<file path="src/rtl/uart_tx_arbiter.sv">
// Round-robin arbiter that shares one byte-wide UART transmitter among
// NUM_REQ requesters. A grant is held for a whole packet. It is released on
// the last byte, after IDLE_TIMEOUT idle cycles, or after MAX_PKT bytes.
//
// Handshake: a byte moves on any interface in a cycle where valid & ready
// are both high at the clock edge. A source holds valid and data stable
// until the transfer. ready may depend combinationally on the downstream
// side: req_ready[g] = ~tx_valid | tx_ready. tx_valid never depends on
// tx_ready.
module uart_tx_arbiter #(
  parameter int NUM_REQ      = 4,
  parameter int MAX_PKT      = 64,
  parameter int IDLE_TIMEOUT = 255
) (
  input  logic                 clk,
  input  logic                 rst_n,
  input  logic [NUM_REQ-1:0]   req_valid,
  input  logic [8*NUM_REQ-1:0] req_data,
  input  logic [NUM_REQ-1:0]   req_last,
  output logic [NUM_REQ-1:0]   req_ready,
  output logic                 tx_valid,
  output logic [7:0]           tx_data,
  input  logic                 tx_ready,
  output logic [2:0]           grant_id,
  output logic                 busy,
  output logic                 err_abort,
  output logic [1:0]           state_dbg
);

  localparam int BCW = $clog2(MAX_PKT + 1);
  localparam int ICW = $clog2(IDLE_TIMEOUT + 1);

  typedef enum logic [1:0] {
    S_IDLE  = 2'd0,
    S_GRANT = 2'd1,
    S_DRAIN = 2'd2
  } state_t;

  state_t           state_q, state_d;
  logic [2:0]       rr_ptr, rr_d;
  logic [2:0]       grant_d;
  logic [BCW-1:0]   byte_cnt, byte_d;
  logic [ICW-1:0]   idle_cnt, idle_d;
  logic             tx_valid_d;
  logic [7:0]       tx_data_d;
  logic             abort_d;
  logic             gnt_ready;
  logic             win_found;
  logic [2:0]       win_id;
  logic [3:0]       scan_idx;
  logic             cur_valid;
  logic             cur_last;
  logic [7:0]       cur_data;

  // Round-robin scan: the first valid requester at or after rr_ptr, with wrap.
  always_comb begin
    win_found = 1'b0;
    win_id    = '0;
    scan_idx  = '0;
    for (int k = 0; k < NUM_REQ; k++) begin
      scan_idx = {1'b0, rr_ptr} + 4'(k);
      if (scan_idx >= 4'(NUM_REQ)) scan_idx = scan_idx - 4'(NUM_REQ);
      for (int i = 0; i < NUM_REQ; i++) begin
        if (!win_found && req_valid[i] && (scan_idx == 4'(i))) begin
          win_found = 1'b1;
          win_id    = 3'(i);
        end
      end
    end
  end

  // Select the current grantee's valid/last/data lanes.
  always_comb begin
    cur_valid = 1'b0;
    cur_last  = 1'b0;
    cur_data  = '0;
    for (int i = 0; i < NUM_REQ; i++) begin
      if (grant_id == 3'(i)) begin
        cur_valid = req_valid[i];
        cur_last  = req_last[i];
        cur_data  = req_data[8*i +: 8];
      end
    end
  end

  // Only the grantee sees ready, and only while the output register can take a byte.
  always_comb begin
    req_ready = '0;
    for (int i = 0; i < NUM_REQ; i++) begin
      req_ready[i] = gnt_ready && (grant_id == 3'(i));
    end
  end

  // Next-state and datapath decisions for IDLE / GRANT / DRAIN.
  always_comb begin
    state_d    = state_q;
    rr_d       = rr_ptr;
    grant_d    = grant_id;
    byte_d     = byte_cnt;
    idle_d     = idle_cnt;
    tx_valid_d = tx_valid;
    tx_data_d  = tx_data;
    abort_d    = 1'b0;
    gnt_ready  = 1'b0;

    // The output register empties on a drain unless a new byte loads below.
    if (tx_valid && tx_ready) tx_valid_d = 1'b0;

    case (state_q)
      S_IDLE: begin
        if (win_found) begin
          grant_d = win_id;
          byte_d  = '0;
          idle_d  = '0;
          state_d = S_GRANT;
        end
      end
      S_GRANT: begin
        gnt_ready = ~tx_valid | tx_ready;
        if (cur_valid && gnt_ready) begin
          tx_valid_d = 1'b1;
          tx_data_d  = cur_data;
          byte_d     = byte_cnt + BCW'(1);
          idle_d     = '0;
          if (cur_last) begin
            state_d = S_DRAIN;
          end else if (byte_cnt == BCW'(MAX_PKT - 1)) begin
            state_d = S_DRAIN;
            abort_d = 1'b1;
          end
        end else if (!cur_valid) begin
          // Only cycles with valid low count; back-pressure stalls do not.
          idle_d = idle_cnt + ICW'(1);
          if (idle_cnt == ICW'(IDLE_TIMEOUT - 1)) begin
            state_d = S_DRAIN;
            abort_d = 1'b1;
          end
        end
      end
      S_DRAIN: begin
        if (!tx_valid || tx_ready) begin
          state_d = S_IDLE;
          rr_d    = (grant_id == 3'(NUM_REQ - 1)) ? 3'd0 : grant_id + 3'd1;
        end
      end
      default: state_d = S_IDLE;
    endcase
  end

  // FSM state register.
  always_ff @(posedge clk or negedge rst_n) begin
    if (!rst_n) state_q <= S_IDLE;
    else        state_q <= state_d;
  end

  // Arbitration, counter and output-register state.
  always_ff @(posedge clk or negedge rst_n) begin
    if (!rst_n) begin
      rr_ptr    <= '0;
      grant_id  <= '0;
      byte_cnt  <= '0;
      idle_cnt  <= '0;
      tx_valid  <= 1'b0;
      tx_data   <= '0;
      err_abort <= 1'b0;
    end else begin
      rr_ptr    <= rr_d;
      grant_id  <= grant_d;
      byte_cnt  <= byte_d;
      idle_cnt  <= idle_d;
      tx_valid  <= tx_valid_d;
      tx_data   <= tx_data_d;
      err_abort <= abort_d;
    end
  end

  assign busy      = (state_q == S_GRANT) || (state_q == S_DRAIN);
  assign state_dbg = state_q;

endmodule

</file>
<file path="config.mk">
export PLATFORM = ihp-sg13g2
export DESIGN_NAME = uart_tx_arbiter
export DESIGN_NICKNAME = d
export VERILOG_FILES = /design/src/rtl/uart_tx_arbiter.sv
export SDC_FILE = /design/constraint.sdc
export NUM_CORES = 1
export LEC_CHECK = 0
export BUFFER_PORTS_ARGS = -buffer_cell sg13g2_buf_2
export CORE_AREA = 20 20 103 106
export DETAILED_ROUTE_END_ITERATION = 8
export DIE_AREA = 0 0 123 126
export GPL_TIMING_DRIVEN = 0
export PLACE_DENSITY_LB_ADDON = 0.12
export SYNTH_ARGS = -nofsm -noshare
export SYNTH_HDL_FRONTEND = slang
export SYNTH_SLANG_ARGS = --single-unit
</file>
<file path="constraint.sdc">
create_clock -name clk -period 1.9 [get_ports clk]
set_input_delay 0.19 -clock clk [delete_from_list [all_inputs] [get_ports clk]]
set_output_delay 0.19 -clock clk [all_outputs]
set_load 0.01 [all_outputs]
</file>
# Word-level counts from Yosys, hierarchy flattened
# Index checks and enable logic that the tools add are counted.
# Widths: inputs -> output; s select.
[classes] n_lt_le_gt_ge=4 eq_ne=25 bitwise_logic=2 n_reduce_logical=68 n_addsub=10 mux=73
[ops] op="$mux 8" count=7
[ops] op="$mux 3" count=15
[ops] op="$logic_and 1x1->1" count=37
[ops] op="$mux 1" count=35
[ops] op="$eq 4x2->1 const B" count=8
[ops] op="$eq 4x1->1 const B" count=4
[ops] op="$logic_not 1->1" count=16
[ops] op="$logic_not 4->1" count=4
[ops] op="$mux 4" count=4
[ops] op="$pmux 8 s2" count=1
[ops] op="$mux 2" count=7
[ops] op="$mux 7" count=2
[ops] op="$pmux 7 s2" count=1
[ops] op="$ge 4x3->1 const B" count=3
[ops] op="$sub 4x3->4 const B" count=3
[ops] op="$add 3x2->4 const B" count=2
[ops] op="$add 8x1->8 const B" count=1
[ops] op="$eq 8x8->1 const B" count=1
[ops] op="$add 7x1->7 const B" count=1
[ops] op="$eq 7x6->1 const B" count=1
[ops] op="$eq 3x2->1 const B" count=2
[ops] op="$ne 2x2->1 const B" count=3
[ops] op="$ne 3x3->1 const B" count=2
[ops] op="$pmux 2 s3" count=1
[ops] op="other kinds (17)" count=21
[word_totals] output_inout_bits=20 wordCells=190 register_bits=33

# Depth between registers and ports, before layout
# Gate-level depths: netlist (run 1).
[logic_depth] depth_word=67 ltp_mapped=7

# Worst setup path after synthesis (run 1)
# Ideal clock, no wire load.
[synth_path] path_kind="reg2reg" startpoint="register grant_id[0]" endpoint="register byte_cnt[6]" stages_incl_launch_ff=7 synth_period_minus_slack_ns=1.117 path_buffers=1 required_time_ns=1.770 slack_ns=0.783 arrival_time_ns=0.988 setup_ns=0.130 path_cell_list="dfrbpq_1 buf_8 mux4_1 and3_2 nor2_2 o21ai_1 o21ai_1"
[synth_between] elab_chain_len=8
[synth_lines] item="start, declared" line="24" text="output logic [2:0] grant_id,"
[synth_lines] item="start signal, assigned" line="168" text="grant_id <= grant_d;"
[synth_lines] item="$logic_not 3->1" line="78" text="if (grant_id == 3'(i)) begin"
[synth_lines] item="$mux 1 (3 in series)" line="78"
[synth_lines] item="$mux 1 (*)" line="78"
[synth_lines] item="$logic_and 1x1->1 (*)" line="120" text="if (cur_valid && gnt_ready) begin"
[synth_lines] item="$ne 2x2->1 (no source line) (*)"
[synth_lines] item="$reduce_and 3->1 (no source line) (*)"
[synth_lines] item="end signal, assigned" line="169" text="byte_cnt <= byte_d;"
[synth_lines] item="end, declared" line="42" text="logic [BCW-1:0] byte_cnt, byte_d;"
# Every way passes the cells marked *; elsewhere a longest branch is shown, timed or not.
# A chain may end at the register's enable or synchronous reset.

# Final worst setup path (run 1)
[layout_path] startpoint="register state_q[1], in the netlist state_dbg[1]" endpoint="output port req_ready[3]"
[layout_between] elab_chain_len=3
[layout_lines] item="start, declared" line="39" text="state_t state_q, state_d;"
[layout_lines] item="start signal, assigned" line="153" text="else state_q <= state_d;"
[layout_lines] item="$eq 2x1->1" line="109" text="case (state_q)"
[layout_lines] item="$mux 1" line="109"
[layout_lines] item="$logic_and 1x1->1" line="90" text="req_ready[i] = gnt_ready && (grant_id == 3'(i));"
[layout_lines] item="end, declared" line="20" text="output logic [NUM_REQ-1:0] req_ready,"
# Every way passes these cells.

==> results.cfg, run 1 <==
[outcome]
outcome = completed

[run]
max_cap_viol_count = 0

[critical_path]
required_ps = 1710
start_kind = flop
endpoint_kind = output port
path_class = flop to output port
max_stage_delay_ps = 240
crit_slowest_cell = dfrbpq_1
path_cells = nand2b_1 -> buf_1 -> buf_1 -> nor2_1 -> nand2_1 -> nor2_1 -> buf_2
worstPathArrival_ps = 1290
crit_fanout = 8

[clock_tree]
cts_resized = 0
clock_latency_ps = 220
clk_pin_slew_ps = 40
clkSinkCount = 31
cts_buffers = 9
ctsLongestPathBuffers = 2
postCtsSetupRepairBufs = 0
ctsHoldBuffers = 0
cts_tree = built
htreeDepth = 3
cts_root_buffer = buf_4

[logic_synthesis]
synth-seq-area-share_pct = 45.6
synth_seq_cells = 31
synth-main-ff-cell = dfrbpq_1
syn-cell-area_um2 = 3330
synth_cell_types = 32
synth_area_per_cell_um2 = 17.4
synth_nets = 234
synthCells = 191
ys_warn_count = 1

[layout]
multi_input_area_um2 = 1680
fin_util_pct = 59.5
diodes = 0
drive_above_1_share_pct = 28.8
nNetsFinal = 315
area_delta_synth_final_pct = 22.7
n_fill_cell = 370
seq_area_um2 = 1520

[detailed_routing]
drt_wl_total_um = 7130
drcViolationCount = 0
firstDrtPassIters = 4
viasPerCell = 6.10
num_vias = 1654
routedWlPerCell_um = 26.3
antenna_left = 0
drt_iter0_drc = 61

[sta]
final.min_clock_period_ps = 1480
skew_ps = 5.93
fmaxAchievable_mhz = 675
setup_tns_ps = 0
rsz0062_at_grt = false
post-route-period-util_pct = 78.0
drv_fanout = 0
tightest_slew_ps = 275
final-hold-violation-count = 0
finalSetupViolations = 0
slew_viol_final = 0
relSlewSlack_pct = 89.0

[die]
die_y_um = 126
num_rows = 22
pin_count = 63
dieWidth_um = 123
die_area_um2 = 15500
nWellTaps = 0
core-area_um2 = 6870
initial_core_util_pct = 48.5

[placement]
dpl.hpwl_um = 5860
place_congestion = 0.603
portBuffers = 61

[pwr]
vdd_drop_max_v = 0.00402
power_density_nw_per_um2 = 670
p_leak_uw = 0.197

[global_route]
grt_pass1_vias = 1703
antenna_found_initial = 0
track_usage_pct = 6.63
grt_pass1_wl_um = 11200
grt-ovfl-total = 0
grt_max_degree = 9

[min_path]
worst_hold_path_type = input port to flop
layout make-up:
| type | count | area share (%) |
|---|---|---|
| Tie cell | 1 | 0.178 |
| Multi-Input combinational cell | 145 | 41.1 |
| Inverter | 6 | 0.799 |
| Sequential cell | 31 | 37.2 |
| Buffer | 8 | 2.31 |
| Timing Repair Buffer | 70 | 15.1 |
| Clock inverter | 1 | 0.133 |
| Clock buffer | 9 | 3.20 |
synth_stat cells (all sizes together), types with 2 or more instances:
library cell  number  area (um^2)
o21ai             34          308
and2               2         18.1
dfrbpq            31         1520
mux4              10          381
a22oi              2         21.7
nor2              20          149
nand3              9         81.6
or2                2         18.1
nand2             20          149
nor4               2         32.7
and3               2         25.4
nor3               3         27.2
nand2b             6         54.4
nor2b              8         72.6
mux2               9          163
inv                6         32.7
a21oi              9         81.6
buf                8         94.3
cells in the final DEF, fill, tap and decap left out:
cell type,instances
tielo,1
nand3_1,9
buf_4,9
nor2b_1,8
buf_1,13
o21ai_1,34
a21oi_1,9
xnor2_1,1
nor2_2,1
mux2_1,9
nor3_1,3
and3_2,1
a21o_1,1
or2_1,2
a221oi_1,1
buf_2,63
and4_1,1
nand4_1,1
nand2_1,19
and2_1,2
nand2_2,1
nor4_2,1
inv_1,7
mux4_1,10
and3_1,1
buf_8,2
nor2_1,19
nor4_1,1
a22oi_1,2
or4_1,1
nand3b_1,1
nand2b_1,6
dfrbpq_1,31
critical path, delay by kind of cell, from the launching register on:
family | cells | cell delay [ps]
buf+inv | 3 | 350
flops | 1 | 240
simple gates | 4 | 480
stage by stage:
stage | hold WS (ps) | power (uW) | worst slack [ps] | instance area (um^2) | instances
global route | 185 | 2900 | 238 | 4090 | 271
detailed placement | 290 | 2430 | 480 | 3950 | 261
floorplan | 270 | 2070 | 783 | 3330 | 191
global placement | 282 | 2400 | 684 | 3880 | 252
CTS | 170 | 2760 | 396 | 4090 | 271
finish | 174 | 2740 | 419 | 4090 | 271
report_power, final:
| part | switching, uW | internal (uW) |
|---|---|---|
| registers | 108 | 1170 |
| logic | 545 | 589 |
| clock network | 148 | 174 |
kinds of logic (layout without fill, tap and decap cells):
logic type | count (synthesis) | count (layout) | share of synthesized area (%)
and+or+nand+nor | 78 | 78 | 20.4
xor gates and xnor gates | 1 | 1 | 0.436
AOI/OAI and AO/OA | 47 | 47 | 13.2
buffers and inverters | 14 | 94 | 3.81
DFF | 31 | 31 | 45.6
muxes | 19 | 19 | 16.3
other | 1 | 1 | 0.218
sequential cells by signal (all words and copies together), names as in the netlist:
signal     cells
state_dbg      2
tx_data        8
grant_id       2
byte_cnt       7
err_abort      1
tx_valid       1
idle_cnt       8
rr_ptr         2
path summary, 6_finish.rpt:
path	from	endpoint	slack [ps]	cells after the start
min in group asynchronous	rst_n	tx_data[4]$_DFFE_PN0P_	290	2
max in group asynchronous	rst_n	rr_ptr[1]$_DFFE_PN0P_	1320	3
max reg2reg	grant_id[0]$_DFFE_PN0P_	tx_data[0]$_DFFE_PN0P_	460	6
min	req_valid[1]	grant_id[0]$_DFFE_PN0P_	170	3
min reg2reg	byte_cnt[6]$_DFFE_PN0P_	byte_cnt[6]$_DFFE_PN0P_	300	2
max	state_dbg[1]$_DFFE_PN0P_	req_ready[3]	420	7
metal layers:
| metal | GRT usage (%) | wire [um] | vias up |
|---|---|---|---|
| Metal4 | 0.124 | 79 | 0 |
| Metal5 | 0 | 0 | - |
| Metal1 | - | - | 883 |
| Metal3 | 10.8 | 3140 | 21 |
| Metal2 | 16.4 | 3910 | 750 |
(Power assumes the default switching activity.)
==> inputs of run 2 (changes only) <==
==> constraint.sdc (replaced) <==
create_clock -name clk -period 1.51 [get_ports clk]
set_input_delay 0.151 -clock clk [delete_from_list [all_inputs] [get_ports clk]]
set_output_delay 0.151 -clock clk [all_outputs]
set_load 0.01 [all_outputs]
==> run 2 against run 1 <==
Compared with the run above: worst setup slack worse by 250 ps; sequential share of layout area down 0.082 points; die area unchanged; critical path type is now flop to flop; largest power group unchanged; highest routed layer unchanged.
==> results.cfg, run 2 (synthesis results as in run 1) <==
[outcome]
outcome = completed

[clock_tree]
clkSinkCount = 31
ctsLongestPathBuffers = 2
cts_root_buffer = buf_4
cts_resized = 0
htreeDepth = 3
clock_latency_ps = 220
ctsHoldBuffers = 0
postCtsSetupRepairBufs = 0
cts_buffers = 9
cts_tree = built
clk_pin_slew_ps = 40

[pwr]
p_leak_uw = 0.197
vdd_drop_max_v = 0.00506
power_density_nw_per_um2 = 843

[detailed_routing]
firstDrtPassIters = 4
metal3_wirelength_um = 3140
drcViolationCount = 0
metal4_length_um = 149
drt_iter0_drc = 66
drt-metal2-wl_um = 3840
antenna_left = 0
num_vias = 1653
drt_wl_total_um = 7130
viasPerCell = 6.10
routedWlPerCell_um = 26.3

[global_route]
grt_pass1_wl_um = 11200
grt_pass1_vias = 1703
grt-ovfl-total = 0
grt_max_degree = 9
track_usage_pct = 6.63
antenna_found_initial = 0

[layout]
diodes = 0
top_regs = idle_cnt (8), tx_data (8), byte_cnt (7)
multi_input_area_um2 = 1680
seq_area_um2 = 1520
area_delta_synth_final_pct = 22.9
final_common_cell = buf_2
drive_above_1_share_pct = 30.3
finalInstanceArea_um2 = 4100
n_fill_cell = 369
fin_util_pct = 59.6
nNetsFinal = 315
final_cell_mix = buf_2 (66), o21ai_1 (34), dfrbpq_1 (31), nand2_1 (19), nor2_1 (18)

[die]
die_area_um2 = 15500
num_rows = 22
pin_count = 63
dieWidth_um = 123
die_y_um = 126
initial_core_util_pct = 48.5
core-area_um2 = 6870
nWellTaps = 0

[sta]
setup_tns_ps = 0
drv_fanout = 0
setup_slack_ps = 169
holdWs_ps = 135
post-route-period-util_pct = 88.8
tightest_slew_ps = 268
final.min_clock_period_ps = 1340
finalSetupViolations = 0
fmaxAchievable_mhz = 746
skew_ps = 5.83
final-hold-violation-count = 0
relSlewSlack_pct = 89.3
rsz0062_at_grt = false
slew_viol_final = 0

[critical_path]
path_class = flop to flop
worstPathArrival_ps = 1440
start_kind = flop
crit_fanout = 8
endpoint_kind = flop
required_ps = 1610

[min_path]
worst_hold_path_type = input port to flop

[run]
max_cap_viol_count = 0

[placement]
place_congestion = 0.603
dpl_worst_slack_ps = 93.4
place_area_um2 = 3950
dpl.hpwl_um = 5860
portBuffers = 61
run 2: cell count changes in the layout (fill, tap and decap cells not counted):
cell,change
buf_2,+3
nor2_1,-1
buf_1,-3
nor2_2,+1
run 2: area by class of cell:
| type | count | area share [%] |
|---|---|---|
| plain buffers | 8 | 2.30 |
| clock buffers | 9 | 3.19 |
| clock inverters | 1 | 0.133 |
| inverters | 6 | 0.798 |
| multi-input cells | 145 | 41.1 |
| flip-flops and latches | 31 | 37.1 |
| tie cells | 1 | 0.177 |
| repair buffers | 70 | 15.2 |
run 2: worst paths after layout:
| kind | start | endpoint | slack [ps] | cells past startpoint |
|---|---|---|---|---|
| min in group asynchronous | rst_n | tx_data[4]$_DFFE_PN0P_ | 250 | 2 |
| hold reg to reg | byte_cnt[6]$_DFFE_PN0P_ | byte_cnt[6]$_DFFE_PN0P_ | 300 | 2 |
| hold / removal | req_valid[1] | grant_id[0]$_DFFE_PN0P_ | 130 | 3 |
| max in group asynchronous | rst_n | rr_ptr[1]$_DFFE_PN0P_ | 960 | 3 |
| setup / recovery | grant_id[0]$_DFFE_PN0P_ | tx_data[0]$_DFFE_PN0P_ | 170 | 6 |
| setup reg to reg | grant_id[0]$_DFFE_PN0P_ | tx_data[0]$_DFFE_PN0P_ | 170 | 6 |
run 2: report_power, final:
part / switching [uW] / internal (uW)
Clock: 185 / 219
Sequential: 135 / 1480
Combinational: 688 / 751
Total: 1010 / 2450
run 2: through the flow:
stage,power [uW],std cells
floorplan,2600,191
global placement,3020,252
detailed placement,3060,261
CTS,3480,271
global route,3650,271
finish,3450,271
run 2: metal layers:
| layer | track usage (%) | vias up | share of wire (%) |
|---|---|---|---|
| Metal3 | 10.8 | 31 | 44 |
| Metal1 | - | 882 | - |
| Metal5 | 0 | - | 0 |
| Metal4 | 0.124 | 0 | 2.1 |
| Metal2 | 16.4 | 740 | 54 |
run 2: critical path, cell delays in order (launching register included):
cell and delay [ps]:
dfrbpq_1 190, buf_8 90, mux4_1 290, and3_2 210, buf_8 90, buf_2 140
mux2_1 190
==> inputs of run 3 (changes only) <==
--- a/config.mk
+++ b/config.mk
@@ -6,9 +6,9 @@
 export NUM_CORES = 1
 export LEC_CHECK = 0
 export BUFFER_PORTS_ARGS = -buffer_cell sg13g2_buf_2
-export CORE_AREA = 20 20 103 106
+export CORE_AREA = 20 20 147 87
 export DETAILED_ROUTE_END_ITERATION = 8
-export DIE_AREA = 0 0 123 126
+export DIE_AREA = 0 0 167 107
 export GPL_TIMING_DRIVEN = 0
 export PLACE_DENSITY_LB_ADDON = 0.12
 export SYNTH_ARGS = -nofsm -noshare
==> run 3 against run 2 <==
Compared with the run above: clock power rose by 2%; sequential share of layout area barely moved; design area hardly changed; first-iteration DRC count increased by 33%; critical path type is now flop to output port.
==> results.cfg, run 3 (synthesis results as in run 1) <==
[outcome]
outcome = completed

[layout]
drive_above_1_share_pct = 29.9
multi_input_area_um2 = 1680
nNetsFinal = 315
n_fill_cell = 465
final_common_cell = buf_2
top_regs = idle_cnt (8), tx_data (8), byte_cnt (7)
diodes = 0
seq_area_um2 = 1520
stdcell_count = 271
area_delta_synth_final_pct = 22.9
finalInstanceArea_um2 = 4090
final_cell_mix = buf_2 (65), o21ai_1 (34), dfrbpq_1 (31), nand2_1 (19), nor2_1 (18)

[detailed_routing]
drt_wl_total_um = 7790
drt_iter0_drc = 88
routedWlPerCell_um = 28.7
firstDrtPassIters = 4
num_vias = 1639
drcViolationCount = 0
viasPerCell = 6.05
antenna_left = 0

[global_route]
grt_pass1_vias = 1803
grt-ovfl-total = 0
grt_max_degree = 9
antenna_found_initial = 0
grt_pass1_wl_um = 12100
track_usage_pct = 6.26

[pwr]
power_density_nw_per_um2 = 856
p_leak_uw = 0.278
vdd_drop_max_v = 0.0126
power_uw = 3500

[clock_tree]
cts_buffers = 9
ctsLongestPathBuffers = 2
clk_pin_slew_ps = 40
cts_tree = built
clock_latency_ps = 220
cts_root_buffer = buf_4
htreeDepth = 3
clkSinkCount = 31

[min_path]
worstHoldStart = req_valid[1]
worst_hold_path_type = input port to flop
worstHoldPathCells = 3
holdPathEnd = grant_id[0]$_DFFE_PN0P_

[placement]
dp_cells = 261
place_congestion = 0.570
place_area_um2 = 3950
portBuffers = 61
dpl.hpwl_um = 6450

[sta]
holdWs_ps = 162
rsz0062_at_grt = false
tightest_slew_ps = 280
final.min_clock_period_ps = 1380
relSlewSlack_pct = 88.9
fmaxAchievable_mhz = 727
slew_viol_final = 0
setup_tns_ps = 0
final-hold-violation-count = 0
post-route-period-util_pct = 91.1
skew_ps = 6.44
drv_fanout = 0
finalSetupViolations = 0

[die]
dieWidth_um = 167
die_y_um = 107
pin_count = 63
die_area_um2 = 17900
nWellTaps = 0
num_rows = 17
core-area_um2 = 8140
initial_core_util_pct = 40.9

[critical_path]
r2r_start = grant_id[0]$_DFFE_PN0P_
regToRegSetupSlack_ps = 160
path_class = flop to output port
endpoint_kind = output port
start_kind = flop
crit_fanout = 8
worstPathArrival_ps = 1230
worstReg2RegEnd = tx_data[7]$_DFFE_PN0P_
r2r_cells = 6
required_ps = 1360

[run]
max_cap_viol_count = 0
==> run 3: changes by cell type in the layout (fill, tap and decap cells not counted) <==
cell,before,now
buf_1,10,11
buf_2,66,65
==> run 3: worst max-delay path, cell delays in order (launching register included) <==
cell and delay [ps]:
dfrbpq_1 230, nand2b_1 120, buf_1 120, buf_2 150
nor2_2 120, nand2_1 90, nor2_1 70, buf_2 100
==> run 3: what timing repair did <==
| action | in CTS | in global routing |
|---|---|---|
| setup endpoints to repair | 1 | 10 |
| hold buffers | 0 | 0 |
| resized for setup | 1 | 2 |
| setup buffers | 0 | 0 |
==> run 3: routing by layer <==
metal / global-route usage [%] / vias to the layer above / routed length (um)
Metal4: 0 / 0 / 45
Metal2: 13.7 / 755 / 3740
Metal5: 0 / - / 0
Metal1: - / 876 / -
Metal3: 11.6 / 8 / 4010
==> run 3: area by class of cell <==
cell class | count | area share [%]
multi-input combinational | 145 | 41.1
clock buffer | 9 | 3.19
timing repair buffer | 70 | 15.2
clock inverter | 1 | 0.133
sequential | 31 | 37.1
inverter | 6 | 0.798
tie | 1 | 0.177
buffer | 8 | 2.30
==> run 3: metrics by stage <==
| stage | worst slack, ps | utilization [%] |
|---|---|---|
| finish | 134 | 50.3 |
| global route | 17.0 | 50.3 |
| CTS | 51.5 | 50.2 |
| detailed placement | 73.5 | 48.5 |
| global placement | 293 | 47.7 |
| floorplan | 393 | - |
==> run 3: report_power, final <==
part	switching (uW)	internal (uW)
combinational	717	749
clock	195	219
sequential	146	1480
==> run 3: worst max-delay path by stage <==
stage                        startpoint                       to  slack (ps)  cells after the start
2_1_floorplan   grant_id[0]$_DFFE_PN0P_  byte_cnt[6]$_DFFE_PN0P_         390                      6
5_1_grt        state_dbg[1]$_DFFE_PN0P_             req_ready[2]          20                      7
4_1_cts         grant_id[0]$_DFFE_PN0P_   tx_data[7]$_DFFE_PN0P_          50                      6
3_5_place_dp    grant_id[0]$_DFFE_PN0P_   tx_data[7]$_DFFE_PN0P_          70                      6
6_report       state_dbg[1]$_DFFE_PN0P_             req_ready[2]         130                      7
3_3_place_gp    grant_id[0]$_DFFE_PN0P_  byte_cnt[6]$_DFFE_PN0P_         290                      6
